[src/rtl/ram_read_check.sv]
// Read-side checker for the test RAM fill: sweeps every address once and compares returned data with the fill pattern.
// Optional first-mismatch capture is enabled by defining RAM_CHK_FIRST_ERR_EN.
module ram_read_check #(
   parameter int unsigned AW       = 5,
   parameter int unsigned DW       = 8,
   parameter int unsigned READ_LAT = 1
) (
   input  logic          clk,
   input  logic          rst,
   input  logic          start,
   output logic          enb,
   output logic [AW-1:0] addrb,
   input  logic [DW-1:0] doutb,
   output logic          busy,
   output logic          done,
   output logic          pass,
   output logic [AW:0]   err_cnt,
   output logic [AW-1:0] first_err_addr,
   output logic [DW-1:0] first_err_data
);

   localparam int unsigned   DEPTH      = 2 ** AW;
   localparam logic [DW-1:0] DEPTH_DATA = DW'(DEPTH);
   localparam logic [AW-1:0] LAST_ADDR  = AW'(DEPTH - 1);

   typedef enum logic [1:0] {
      S_IDLE,
      S_READ,
      S_DRAIN,
      S_DONE
   } state_t;

   state_t        state_q, state_d;
   logic          enb_q, enb_d;
   logic [AW-1:0] addr_q, addr_d;
   logic [AW:0]   err_cnt_q, err_cnt_d;
   logic          pass_q, pass_d;

   logic [READ_LAT:1] pipe_v_q, pipe_v_d;
   logic [AW-1:0]     pipe_a_q [READ_LAT:1];
   logic [AW-1:0]     pipe_a_d [READ_LAT:1];

   logic [AW-1:0] cmp_addr;
   logic [DW-1:0] exp_data;
   logic          mismatch;
   logic          drain_pending;
   logic          accept;

   always_comb begin
      cmp_addr = pipe_a_q[READ_LAT];
      exp_data = (cmp_addr == '0) ? DEPTH_DATA : DW'(cmp_addr);
      mismatch = pipe_v_q[READ_LAT] && (doutb != exp_data);
      accept   = (state_q == S_IDLE) && start;
   end

   // Entries in the last stage are consumed this edge, so only earlier stages keep DRAIN alive.
   always_comb begin
      drain_pending = 1'b0;
      for (int unsigned i = 1; i < READ_LAT; i++) begin
         drain_pending = drain_pending | pipe_v_q[i];
      end
   end

   always_comb begin
      pipe_v_d    = pipe_v_q;
      pipe_a_d    = pipe_a_q;
      pipe_v_d[1] = enb_q;
      pipe_a_d[1] = addr_q;
      for (int unsigned i = 2; i <= READ_LAT; i++) begin
         pipe_v_d[i] = pipe_v_q[i-1];
         pipe_a_d[i] = pipe_a_q[i-1];
      end
   end

   always_comb begin
      state_d   = state_q;
      enb_d     = enb_q;
      addr_d    = addr_q;
      err_cnt_d = err_cnt_q;
      pass_d    = pass_q;

      if (mismatch) begin
         err_cnt_d = err_cnt_q + 1'b1;
      end

      unique case (state_q)
         S_IDLE: begin
            if (start) begin
               state_d   = S_READ;
               enb_d     = 1'b1;
               addr_d    = '0;
               err_cnt_d = '0;
               pass_d    = 1'b0;
            end
         end
         S_READ: begin
            addr_d = addr_q + 1'b1;
            if (addr_q == LAST_ADDR) begin
               state_d = S_DRAIN;
               enb_d   = 1'b0;
               addr_d  = '0;
            end
         end
         S_DRAIN: begin
            if (!drain_pending) begin
               state_d = S_DONE;
               pass_d  = (err_cnt_d == '0);
            end
         end
         S_DONE: begin
            state_d = S_IDLE;
         end
         default: begin
            state_d = S_IDLE;
         end
      endcase
   end

   always_ff @(posedge clk) begin
      if (rst) begin
         state_q   <= S_IDLE;
         enb_q     <= 1'b0;
         addr_q    <= '0;
         err_cnt_q <= '0;
         pass_q    <= 1'b0;
         pipe_v_q  <= '0;
         pipe_a_q  <= '{default: '0};
      end else begin
         state_q   <= state_d;
         enb_q     <= enb_d;
         addr_q    <= addr_d;
         err_cnt_q <= err_cnt_d;
         pass_q    <= pass_d;
         pipe_v_q  <= pipe_v_d;
         pipe_a_q  <= pipe_a_d;
      end
   end

`ifdef RAM_CHK_FIRST_ERR_EN
   logic [AW-1:0] first_addr_q, first_addr_d;
   logic [DW-1:0] first_data_q, first_data_d;

   // A zero error count before this compare marks the first mismatch of the sweep.
   always_comb begin
      first_addr_d = first_addr_q;
      first_data_d = first_data_q;
      if (accept) begin
         first_addr_d = '0;
         first_data_d = '0;
      end else if (mismatch && (err_cnt_q == '0)) begin
         first_addr_d = cmp_addr;
         first_data_d = doutb;
      end
   end

   always_ff @(posedge clk) begin
      if (rst) begin
         first_addr_q <= '0;
         first_data_q <= '0;
      end else begin
         first_addr_q <= first_addr_d;
         first_data_q <= first_data_d;
      end
   end

   assign first_err_addr = first_addr_q;
   assign first_err_data = first_data_q;
`else
   logic unused_accept;
   assign unused_accept  = accept;
   assign first_err_addr = '0;
   assign first_err_data = '0;
`endif

   assign enb     = enb_q;
   assign addrb   = addr_q;
   assign busy    = (state_q != S_IDLE);
   assign done    = (state_q == S_DONE);
   assign pass    = pass_q;
   assign err_cnt = err_cnt_q;

endmodule

[config.mk]
export PLATFORM = ihp-sg13g2
export DESIGN_NAME = ram_read_check
export DESIGN_NICKNAME = d
export VERILOG_FILES = /design/src/rtl/ram_read_check.sv
export SDC_FILE = /design/constraint.sdc
export NUM_CORES = 1
export LEC_CHECK = 0
export BUFFER_PORTS_ARGS = -buffer_cell sg13g2_buf_2
export CORE_MARGIN = 20
export CORE_UTILIZATION = 52
export DETAILED_ROUTE_END_ITERATION = 10
export PLACE_DENSITY = 0.89
export SLEW_MARGIN = 20
export SYNTH_ARGS = -nofsm -noshare
export SYNTH_HDL_FRONTEND = slang
export SYNTH_SLANG_ARGS = --single-unit
[constraint.sdc]
create_clock -name clk -period 1.5 [get_ports clk]
set_clock_uncertainty 0.05 [all_clocks]
set_input_delay 0.075 -clock clk [delete_from_list [all_inputs] [get_ports clk]]
set_output_delay 0.075 -clock clk [all_outputs]
set_load 0.02 [all_outputs]
==> summary.txt, run 1 <==
Critical path
  • Slowest-stage cell, CP: nor4_2
  • Worst path max stage delay: 0.32 ns
  • Critical Path AT: 1.39 ns
  • Crit end category: flip-flop
  • Worst Setup SP: cmp_addr[4]$_SDFF_PP0_
  • Critical Path RT: about 1.5 ns
  • Crit-path max FO: 7
  • R2R Setup Slk: ~0.14 ns
  • Worst setup SP type: flip-flop
  • R2R Path Start: cmp_addr[4]$_SDFF_PP0_
  • RR Endpoint: pass$_SDFFE_PP0P_
  • R2R depth: 6
  • Critical Path Sink: pass$_SDFFE_PP0P_
  • Critical-path cell list: xnor2_1 > nand4_1 > nor4_2 > buf_1 > o21ai_1 > a21o_1
  • Worst Setup Path Type: flip-flop to flip-flop

Placement
  • Routability-driven placement congestion ratio: approximately 0.51
  • Buffers on Ports: 25
  • Post-DP HPWL: 3280 um
  • Dpl cell area: 2520 um2
  • Placed insts: 184

Layout
  • N_diodes: 0
  • Multi-input gate area: about 950 um2
  • Post-route cell area: between 2000 and 3000 um2
  • Layout Nets: roughly 200
  • Layout cell share with drive strength beyond 1: 18.2%
  • Leading cell type in the layout, fill and taps excluded: buf_2
  • Fill cells: 212
  • Layout Cells excl Fill: 192
  • Commonest non-fill, non-tap cells in the layout: buf_2 (30), dfrbpq_1 (21), tiehi (21)
  • Register area: 1030 um2
  • Layout area overhead: 18.9%

Clocking
  • Total CTS buffers: 5
  • CTS tree: done
  • Total clock sinks: 21
  • Maximum clock insertion buffer count: 2
  • Post-CTS sizing: 0
  • CTS clk-pin slew, worst paths: about 0.070 ns
  • Setup Fix Bufs, Post-CTS: 0
  • CTS Hold Bufs: 0
  • CTS H-tree depth: 2
  • Insertion delay to the later sink of the worst-skew pair: 0.19 ns
  • Clk root buf: buf_2

STA
  • Slew @ Worst Pin: between 0.3 and 0.4 ns
  • Max Slew Vio Count: 0
  • Crit path time final: 1.36 ns
  • Max-fanout violation count: 0
  • RSZ-0062 raised after global routing: false
  • Final number of hold-violating endpoints: 0
  • Final period util: 90.7%
  • Slew HR: 87.1%
  • WHS: 0.0957 ns
  • Final setup viols: 0
  • Fmax: 0.735 GHz
  • Final setup TNS: 0 ns

Power and ir drop
  • Final Total Pwr: 1.05 mW
  • Pwr per Cell Area: roughly 410 nW/um2
  • Peak VDD IR: 4.20 mV
  • Leak Pwr: 89.5 nW

GRT
  • Initial antenna violation count: 0
  • Grt total ovfl: 0
  • Pin count of the biggest net entering global routing: 9
  • Gr usage total: 5.23%
  • First-pass GRT wire length: 6240 um
  • Vias in the first global route: 976

Die
  • Die width: 105 um
  • # IOs: 39
  • Die Height: between 100 and 150 um
  • Placeable Area: 3890 um2
  • Die area: 10,900 um2
  • Core Rows: 16
  • Initial Util: a little under three fifths
  • TAP cells: 0

Routing
  • Final WL: 3980 um
  • First-pass DRT Iterations: 6
  • First DRT Iteration DRCs: 63
  • Final ANT Viol Nets: 0
  • Avg WL per Cell: 20.7 um
  • # DRC: 0
  • Via count: 1,008
  • Vias per cell: 5.25

Synthesis
  • Synthesized cell area: 2170 um2
  • Synth warn: 1
  • Flip-flop and latch count after synthesis: 21
  • Syn Inst Count: 140
  • Yosys cell types: 27
  • Mean Syn Cell Area: around 16 um2
  • Post-synthesis sequential area ratio: 47.4%

Status
  • Status: completed

Min path
  • Hold WC Path Type: input port to flip-flop

Flow run
  • Max-cap violations: 0
==> power by group <==
group,internal [mW],switching (mW),total (mW)
Sequential,0.765,0.0115,0.777
Clock,0.0727,0.120,0.193
Combinational,0.0288,0.0548,0.0837
Total,0.867,0.186,1.05
==> state kept, by name, summed over array words and instances (netlist names) <==
name,count
cmp_addr,5
pass,1
enb,1
pipe_v_q,1
addrb,5
err_cnt,6
state_q,2
==> per-stage QoR <==
| step | setup WS [ns] | utilization (%) |
|---|---|---|
| 2_1_floorplan | 0.426 | - |
| 3_3_place_gp | 0.270 | 64.7 |
| 3_5_place_dp | 0.171 | 64.7 |
| 4_1_cts | 0.148 | 66.3 |
| 5_1_grt | 0.0439 | 66.3 |
| 6_report | 0.139 | 66.3 |
==> synthesized netlist by cell type <==
library cell | n | area, um2
nand4_1 | 4 | 43.5
nor2_1 | 17 | 123
nand3_1 | 4 | 36.3
inv_1 | 6 | 32.7
nor2b_1 | 6 | 54.4
nor3_2 | 1 | 16.3
nand2b_1 | 3 | 27.2
dfrbpq_1 | 21 | 1030
nand2_1 | 8 | 58.1
or4_1 | 1 | 14.5
a21oi_1 | 12 | 109
xnor2_1 | 5 | 72.6
buf_1 | 16 | 116
or3_2 | 3 | 43.5
a21o_1 | 2 | 25.4
and2_1 | 2 | 18.1
tiehi | 1 | 7.26
tielo | 1 | 7.26
nor4_1 | 1 | 10.9
buf_8 | 1 | 23.6
nand3b_1 | 2 | 25.4
a22oi_1 | 4 | 43.4
and3_1 | 1 | 12.7
or3_1 | 2 | 25.4
nor4_2 | 1 | 21.8
mux2_1 | 4 | 72.6
o21ai_1 | 11 | 99.8
==> worst min path at each step <==
stage                     start                 endpoint  slack [ns]  cells past startpoint
3_5_place_dp   enb$_SDFFE_PP0P_      pipe_v_q$_SDFF_PP0_        0.25                      1
6_report                    rst        pass$_SDFFE_PP0P_         0.1                      3
3_3_place_gp   enb$_SDFFE_PP0P_      pipe_v_q$_SDFF_PP0_        0.24                      1
4_1_cts                     rst        pass$_SDFFE_PP0P_        0.09                      3
5_1_grt                     rst        pass$_SDFFE_PP0P_        0.09                      3
2_1_floorplan             start  state_q[0]$_SDFFE_PP0P_        0.20                      2
==> critical path: cells and delay by family, from the launching register on <==
kind                      cells  cell delay (ns)
AOI/OAI and AO/OA             2             0.19
xor gates and xnor gates      1             0.10
buffers and inverters         1             0.19
DFF                           1             0.22
and+or+nand+nor               2             0.50
==> logic make-up (layout without fill, tap and decap cells) <==
logic type / count (synthesis) / after routing / share of synthesized area [%]
muxes: 4 / 4 / 3.34
other: 2 / 34 / 0.669
and+or+nand+nor: 56 / 56 / 24.5
AOI/OAI and AO/OA: 29 / 29 / 12.8
DFF: 21 / 21 / 47.4
xor gates and xnor gates: 5 / 5 / 3.34
buffers and inverters: 23 / 43 / 7.94
==> routing by layer <==
layer | track usage [%] | routed length, um | up-vias
Metal5 | 0 | 0 | -
Metal4 | 0 | 105 | 0
Metal3 | 7.64 | 1670 | 28
Metal2 | 14.2 | 2210 | 427
Metal1 | - | - | 553
==> final cells by class <==
class,instances,share of cell area [%]
tie cells,34,9.56
inverters,6,1.27
clock inverters,3,0.633
flip-flops and latches,21,39.9
clock buffers,5,1.76
repair buffers,29,9.92
multi-input cells,94,37.0
(Power assumes the default switching activity.)
==> run 2, diff against run 1 <==
--- a/config.mk
+++ b/config.mk
@@ -9,6 +9,7 @@
 export CORE_MARGIN = 20
 export CORE_UTILIZATION = 52
 export DETAILED_ROUTE_END_ITERATION = 10
+export MAX_ROUTING_LAYER = Metal4
 export PLACE_DENSITY = 0.89
 export SLEW_MARGIN = 20
 export SYNTH_ARGS = -nofsm -noshare
==> summary.txt, run 2 (synthesized netlist as in run 1, its figures left out) <==
Layout
  • Post-route cell area: 2580 um2 (unchanged)
  • Largest register FFs: 6 (unchanged)
  • Layout Nets: 202 (unchanged)
  • Leading cell type in the layout, fill and taps excluded: buf_2 (unchanged)
  • Commonest non-fill, non-tap cells in the layout: buf_2 (30), dfrbpq_1 (21), tiehi (21) (unchanged)
  • Fill cells: 212 (unchanged)
  • N_diodes: 0 (unchanged)
  • Layout cell share with drive strength beyond 1: 18.2% (unchanged)
  • Layout area overhead: 18.9% (unchanged)

Routing
  • Final ANT Viol Nets: 0 (unchanged)
  • # DRC: 0 (unchanged)
  • Via count: 1,031 (was 1,008)
  • First-pass DRT Iterations: 4 (was 6)
  • Final WL: 4000 um (was 3980 um)
  • Vias per cell: 5.37 (was 5.25)
  • First DRT Iteration DRCs: 85 (was 63)
  • Avg WL per Cell: 20.8 um (was 20.7 um)

GRT
  • Pin count of the biggest net entering global routing: 9 (unchanged)
  • Gr usage total: 7.32% (was 5.23%)
  • Vias in the first global route: 989 (was 976)
  • First-pass GRT wire length: 6260 um (was 6240 um)
  • Initial antenna violation count: 0 (unchanged)
  • Grt total ovfl: 0 (unchanged)

Critical path
  • Crit end category: flip-flop (unchanged)
  • Worst Setup Path Type: flip-flop to flip-flop (unchanged)
  • Critical-path cell list: xnor2_1 > nand4_1 > nor4_2 > buf_1 > o21ai_1 > a21o_1 (unchanged)
  • Worst setup SP type: flip-flop (unchanged)
  • Critical Path RT: 1.53 ns (about the same)
  • Worst path max stage delay: 0.33 ns (was 0.32 ns)
  • Cell family with most CP delay: simple AND/OR/NAND/NOR gates (unchanged)
  • Crit-path max FO: 7 (unchanged)
  • Slowest-stage cell, CP: nor4_2 (unchanged)
  • Crit path buffers/inverters: 1 (unchanged)
  • Critical Path AT: 1.41 ns (was 1.39 ns)

Min path
  • Hold WC Path Type: input port to flip-flop (unchanged)

Clocking
  • Setup Fix Bufs, Post-CTS: 0 (unchanged)
  • Total clock sinks: 21 (unchanged)
  • CTS clk-pin slew, worst paths: 0.07 ns (about the same)
  • Total CTS buffers: 5 (unchanged)
  • CTS H-tree depth: 2 (unchanged)
  • CTS tree: done (unchanged)
  • CTS Hold Bufs: 0 (unchanged)
  • Insertion delay to the later sink of the worst-skew pair: 0.19 ns (about the same)
  • Clk root buf: buf_2 (unchanged)
  • Post-CTS sizing: 0 (unchanged)
  • Maximum clock insertion buffer count: 2 (unchanged)

STA
  • Final setup TNS: 0 ns (unchanged)
  • Slew HR: 86.9% (was 87.1%)
  • Fmax: 0.725 GHz (was 0.735 GHz)
  • Crit path time final: 1.38 ns (was 1.36 ns)
  • Max-fanout violation count: 0 (unchanged)
  • Final setup viols: 0 (unchanged)
  • WHS: 0.0950 ns (was 0.0957 ns)
  • Max Slew Vio Count: 0 (unchanged)
  • Final period util: 92.0% (was 90.7%)
  • Slew @ Worst Pin: 0.328 ns (was 0.323 ns)
  • Final number of hold-violating endpoints: 0 (unchanged)
  • RSZ-0062 raised after global routing: false (unchanged)

Placement
  • Dpl cell area: 2520 um2 (unchanged)
  • Post-DP HPWL: 3280 um (unchanged)
  • Buffers on Ports: 25 (unchanged)
  • Routability-driven placement congestion ratio: 0.634 (was 0.512)

Die
  • Placeable Area: 3890 um2 (unchanged)
  • TAP cells: 0 (unchanged)
  • Initial Util: 55.8% (unchanged)
  • Die area: 10,900 um2 (unchanged)
  • Die Height: 105 um (unchanged)
  • Core Rows: 16 (unchanged)
  • Die width: 105 um (unchanged)
  • # IOs: 39 (unchanged)

Power and ir drop
  • Comb pwr share: 7.9% (about the same)
  • Flop pwr share: 73.7% (about the same)
  • Pwr per Cell Area: 408 nW/um2 (about the same)
  • Internal Power: 867 uW (about the same)
  • Final Total Pwr: 1.05 mW (about the same)
  • Clock power share: 18.3% (about the same)
  • Switching part of the total: 17.7% (about the same)
  • Leak Pwr: 89.5 nW (unchanged)
  • NetSw: 187 uW (was 186 uW)
  • Peak VDD IR: 4.20 mV (about the same)

Status
  • Status: completed (unchanged)

Flow run
  • Max-cap violations: 0 (unchanged)
==> run 2: cell counts in the layout (fill, tap and decap cells not counted) <==
Identical to the previous run, type by type.
==> run 2: tightest hold or removal path, delay by kind of cell <==
family                 cells  cell delay, ns
AOI/OAI and AO/OA          1            0.11
buffers and inverters      1            0.07
and+or+nand+nor            1            0.05
==> run 2: worst paths after layout <==
path         cells after the start                   to  slack, ns                    from
max reg2reg                      6    pass$_SDFFE_PP0P_       0.12  cmp_addr[4]$_SDFF_PP0_
min reg2reg                      1  pipe_v_q$_SDFF_PP0_       0.27        enb$_SDFFE_PP0P_
min                              3    pass$_SDFFE_PP0P_       0.09                     rst
max                              6    pass$_SDFFE_PP0P_       0.12  cmp_addr[4]$_SDFF_PP0_
==> run 2: final cells by class <==
class | instances | area [um2] | area share, %
Sequential cell | 21 | 1030 | 39.9
Multi-Input combinational cell | 94 | 954 | 37.0
Timing Repair Buffer | 29 | 256 | 9.92
Tie cell | 34 | 247 | 9.56
Clock buffer | 5 | 45.4 | 1.76
Inverter | 6 | 32.7 | 1.27
Clock inverter | 3 | 16.3 | 0.633
==> run 2: power by group through the flow <==
stage / sequential (mW) / combinational, mW / clock [mW]
floorplan: 0.792 / 0.0599 / 0
global placement: 0.790 / 0.0789 / 0
detailed placement: 0.791 / 0.0812 / 0
CTS: 0.776 / 0.0815 / 0.201
global route: 0.776 / 0.0935 / 0.217
finish: 0.777 / 0.0836 / 0.193
==> run 2: layer usage <==
metal   part of all wire, %  up-vias  wire length [um]  global-route usage (%)
Metal3                   42       44              1660                    7.64
Metal2                   55      435              2200                    14.2
Metal5                    0        -                 0                       -
Metal1                    -      552                 -                       -
Metal4                  3.4        0               138                       0
==> run 2: metrics by stage <==
| stage | cells | util, % | setup slack (ns) |
|---|---|---|---|
| floorplan | 172 | - | 0.426 |
| global placement | 184 | 64.7 | 0.270 |
| detailed placement | 184 | 64.7 | 0.171 |
| CTS | 192 | 66.3 | 0.148 |
| global route | 192 | 66.3 | 0.0439 |
| finish | 192 | 66.3 | 0.121 |
==> run 3, diff against run 2 <==
--- a/config.mk
+++ b/config.mk
@@ -6,11 +6,13 @@
 export NUM_CORES = 1
 export LEC_CHECK = 0
 export BUFFER_PORTS_ARGS = -buffer_cell sg13g2_buf_2
+export CORE_ASPECT_RATIO = 1.2
 export CORE_MARGIN = 20
-export CORE_UTILIZATION = 52
+export CORE_UTILIZATION = 47
 export DETAILED_ROUTE_END_ITERATION = 10
 export MAX_ROUTING_LAYER = Metal4
-export PLACE_DENSITY = 0.89
+export PLACE_DENSITY = 0.85
+export SETUP_SLACK_MARGIN = 0.3
 export SLEW_MARGIN = 20
 export SYNTH_ARGS = -nofsm -noshare
 export SYNTH_HDL_FRONTEND = slang
==> constraint.sdc (replaced) <==
create_clock -name clk -period 1.21 [get_ports clk]
set_clock_uncertainty 0.05 [all_clocks]
set_input_delay 0.0605 -clock clk [delete_from_list [all_inputs] [get_ports clk]]
set_output_delay 0.0605 -clock clk [all_outputs]
set_load 0.02 [all_outputs]
==> summary.txt, run 3 (synthesized netlist as in run 1, its figures left out) <==
Critical path
  • Worst setup SP type: flip-flop (unchanged)
  • R2R Path Start: cmp_addr[0]$_SDFF_PP0_ (was cmp_addr[4]$_SDFF_PP0_)
  • Crit end category: flip-flop (unchanged)
  • Crit path buffers/inverters: 1 (unchanged)
  • RR Endpoint: err_cnt[3]$_SDFF_PP0_ (was pass$_SDFFE_PP0P_)
  • Worst Setup Path Type: flip-flop to flip-flop (unchanged)
  • R2R Setup Slk: 0.02 ns (was 0.12 ns)
  • Crit path depth: 6 (unchanged)
  • Critical Path Sink: err_cnt[3]$_SDFF_PP0_ (was pass$_SDFFE_PP0P_)
  • Cell family with most CP delay: simple AND/OR/NAND/NOR gates (unchanged)
  • Critical-path cell list: xnor2_1 > nand4_1 > nor4_2 > buf_2 > o21ai_1 > a21oi_1 (was xnor2_1 > nand4_1 > nor4_2 > buf_1 > o21ai_1 > a21o_1)
  • Critical Path AT: 1.20 ns (was 1.41 ns)
  • Worst Setup SP: cmp_addr[0]$_SDFF_PP0_ (was cmp_addr[4]$_SDFF_PP0_)
  • R2R depth: 6 (unchanged)
  • Worst path max stage delay: 0.22 ns (was 0.33 ns)
  • Crit-path max FO: 8 (was 7)
  • Critical Path RT: 1.23 ns (was 1.53 ns)
  • Slowest-stage cell, CP: nor4_2 (unchanged)

GRT
  • First-pass GRT wire length: 6670 um (was 6260 um)
  • Pin count of the biggest net entering global routing: 9 (unchanged)
  • Initial antenna violation count: 0 (unchanged)
  • Gr usage total: 7.47% (was 7.32%)
  • Vias in the first global route: 1,041 (was 989)
  • Grt total ovfl: 0 (unchanged)

Power and ir drop
  • Leak Pwr: 107 nW (was 89.5 nW)
  • Clock power share: 18.3% (about the same)
  • Internal Power: 1.08 mW (was 867 uW)
  • Switching part of the total: 18.1% (was 17.7%)
  • Comb pwr share: 8.6% (was 7.9%)
  • Flop pwr share: 73.1% (was 73.7%)
  • Peak VDD IR: 3.62 mV (was 4.20 mV)
  • Pwr per Cell Area: 486 nW/um2 (was 408 nW/um2)
  • NetSw: 239 uW (was 187 uW)

Die
  • Initial Util: 51.9% (was 55.8%)
  • TAP cells: 0 (unchanged)
  • Die Height: 114 um (was 105 um)
  • Die width: 102 um (was 105 um)
  • Die area: 11,700 um2 (was 10,900 um2)
  • Core Rows: 18 (was 16)
  • # IOs: 39 (unchanged)
  • Placeable Area: 4180 um2 (was 3890 um2)

Layout
  • Final Util: 65.0% (was 66.3%)
  • Leading cell type in the layout, fill and taps excluded: buf_2 (unchanged)
  • Post-route cell area: 2720 um2 (was 2580 um2)
  • Commonest non-fill, non-tap cells in the layout: buf_2 (32), tiehi (21), nor2_1 (16) (was buf_2 (30), dfrbpq_1 (21), tiehi (21))
  • Layout Nets: 211 (was 202)
  • Largest register FFs: 6 (unchanged)
  • Layout area overhead: 25.2% (was 18.9%)
  • Fill cells: 204 (was 212)
  • N_diodes: 0 (unchanged)
  • Register area: 1040 um2 (was 1030 um2)
  • Multi-input gate area: 976 um2 (was 954 um2)
  • Layout cell share with drive strength beyond 1: 25.4% (was 18.2%)

STA
  • Final period util: 98.0% (was 92.0%)
  • Fmax: 0.844 GHz (was 0.725 GHz)
  • Slew @ Worst Pin: 0.172 ns (was 0.328 ns)
  • Final setup viols: 0 (unchanged)
  • Final number of hold-violating endpoints: 0 (unchanged)
  • Max Slew Vio Count: 0 (unchanged)
  • Crit path time final: 1.19 ns (was 1.38 ns)
  • RSZ-0062 raised after global routing: true (was false)
  • Max-fanout violation count: 0 (unchanged)
  • Slew HR: 93.1% (was 86.9%)

Status
  • Status: completed (unchanged)

Clocking
  • CTS clk-pin slew, worst paths: 0.06 ns (was 0.07 ns)
  • Total CTS buffers: 5 (unchanged)
  • CTS H-tree depth: 2 (unchanged)
  • Total clock sinks: 21 (unchanged)
  • Insertion delay to the later sink of the worst-skew pair: 0.20 ns (was 0.19 ns)
  • CTS tree: done (unchanged)
  • Maximum clock insertion buffer count: 2 (unchanged)
  • Clk root buf: buf_2 (unchanged)

Placement
  • Dpl cell area: 2530 um2 (was 2520 um2)
  • Post-DP HPWL: 3230 um (was 3280 um)
  • Routability-driven placement congestion ratio: 0.649 (was 0.634)
  • Buffers on Ports: 25 (unchanged)

Routing
  • Via count: 1,089 (was 1,031)
  • Final ANT Viol Nets: 0 (unchanged)
  • Final WL: 4350 um (was 4000 um)
  • # DRC: 0 (unchanged)
  • First DRT Iteration DRCs: 42 (was 85)
  • Avg WL per Cell: 21.6 um (was 20.8 um)
  • First-pass DRT Iterations: 4 (unchanged)
  • Vias per cell: 5.42 (was 5.37)

Flow run
  • Max-cap violations: 0 (unchanged)

Min path
  • Hold WC Path Type: input port to flip-flop (unchanged)
## run 3: area by class of cell
type	instances	area share, %
Sequential cell	21	38.3
Inverter	6	1.27
Clock buffer	5	1.67
Timing Repair Buffer	38	13.2
Tie cell	34	9.08
Clock inverter	3	0.601
Multi-Input combinational cell	94	35.9
## run 3: worst min-delay path by stage
stage,from,to,cells past startpoint
2_1_floorplan,start,state_q[0]$_SDFFE_PP0P_,2
3_3_place_gp,enb$_SDFFE_PP0P_,pipe_v_q$_SDFF_PP0_,1
3_5_place_dp,addrb[0]$_SDFFE_PP0P_,cmp_addr[0]$_SDFF_PP0_,1
4_1_cts,rst,pass$_SDFFE_PP0P_,3
5_1_grt,rst,pass$_SDFFE_PP0P_,3
6_report,rst,pass$_SDFFE_PP0P_,3
## run 3: tightest hold or removal path, stage by stage
cell,delay [ns]
buf_2,0.08
nor2_1,0.05
a21o_1,0.10
## run 3: per-stage QoR
stage	std cells	worst slack (ns)	setup TNS, ns	power, mW	hold WS (ns)
after global placement	184	0.110	0	1.08	0.257
after floorplan	172	0.192	0	1.06	0.187
after global routing	201	-0.0343	-0.120	1.37	0.0721
after detailed placement	184	0.0505	0	1.08	0.261
final	201	0.0245	0	1.32	0.0736
after CTS	195	0.0617	0	1.32	0.0682
## run 3: repair_timing
action | CTS | global route
hold buffers | 0 | 0
setup buffers | 3 | 6
pin swaps | 7 | 11
hold endpoints to repair | 0 | 0
endpoints found under the setup margin | 15 | 17
resized for setup | 4 | 8
## run 3: power groups by stage
| stage | Combinational, mW | Clock, mW | Sequential (mW) |
|---|---|---|---|
| after global routing | 0.125 | 0.283 | 0.962 |
| after floorplan | 0.0744 | 0 | 0.983 |
| final | 0.113 | 0.242 | 0.964 |
| after global placement | 0.0981 | 0 | 0.982 |
| after detailed placement | 0.0998 | 0 | 0.982 |
| after CTS | 0.104 | 0.254 | 0.962 |
## run 3: per-layer routing
metal / vias to the layer above / GRT usage [%] / routed length [um]
Metal1: 566 / - / -
Metal2: 485 / 15.3 / 2530
Metal3: 38 / 7.21 / 1690
Metal4: 0 / 0 / 136
Metal5: - / - / 0
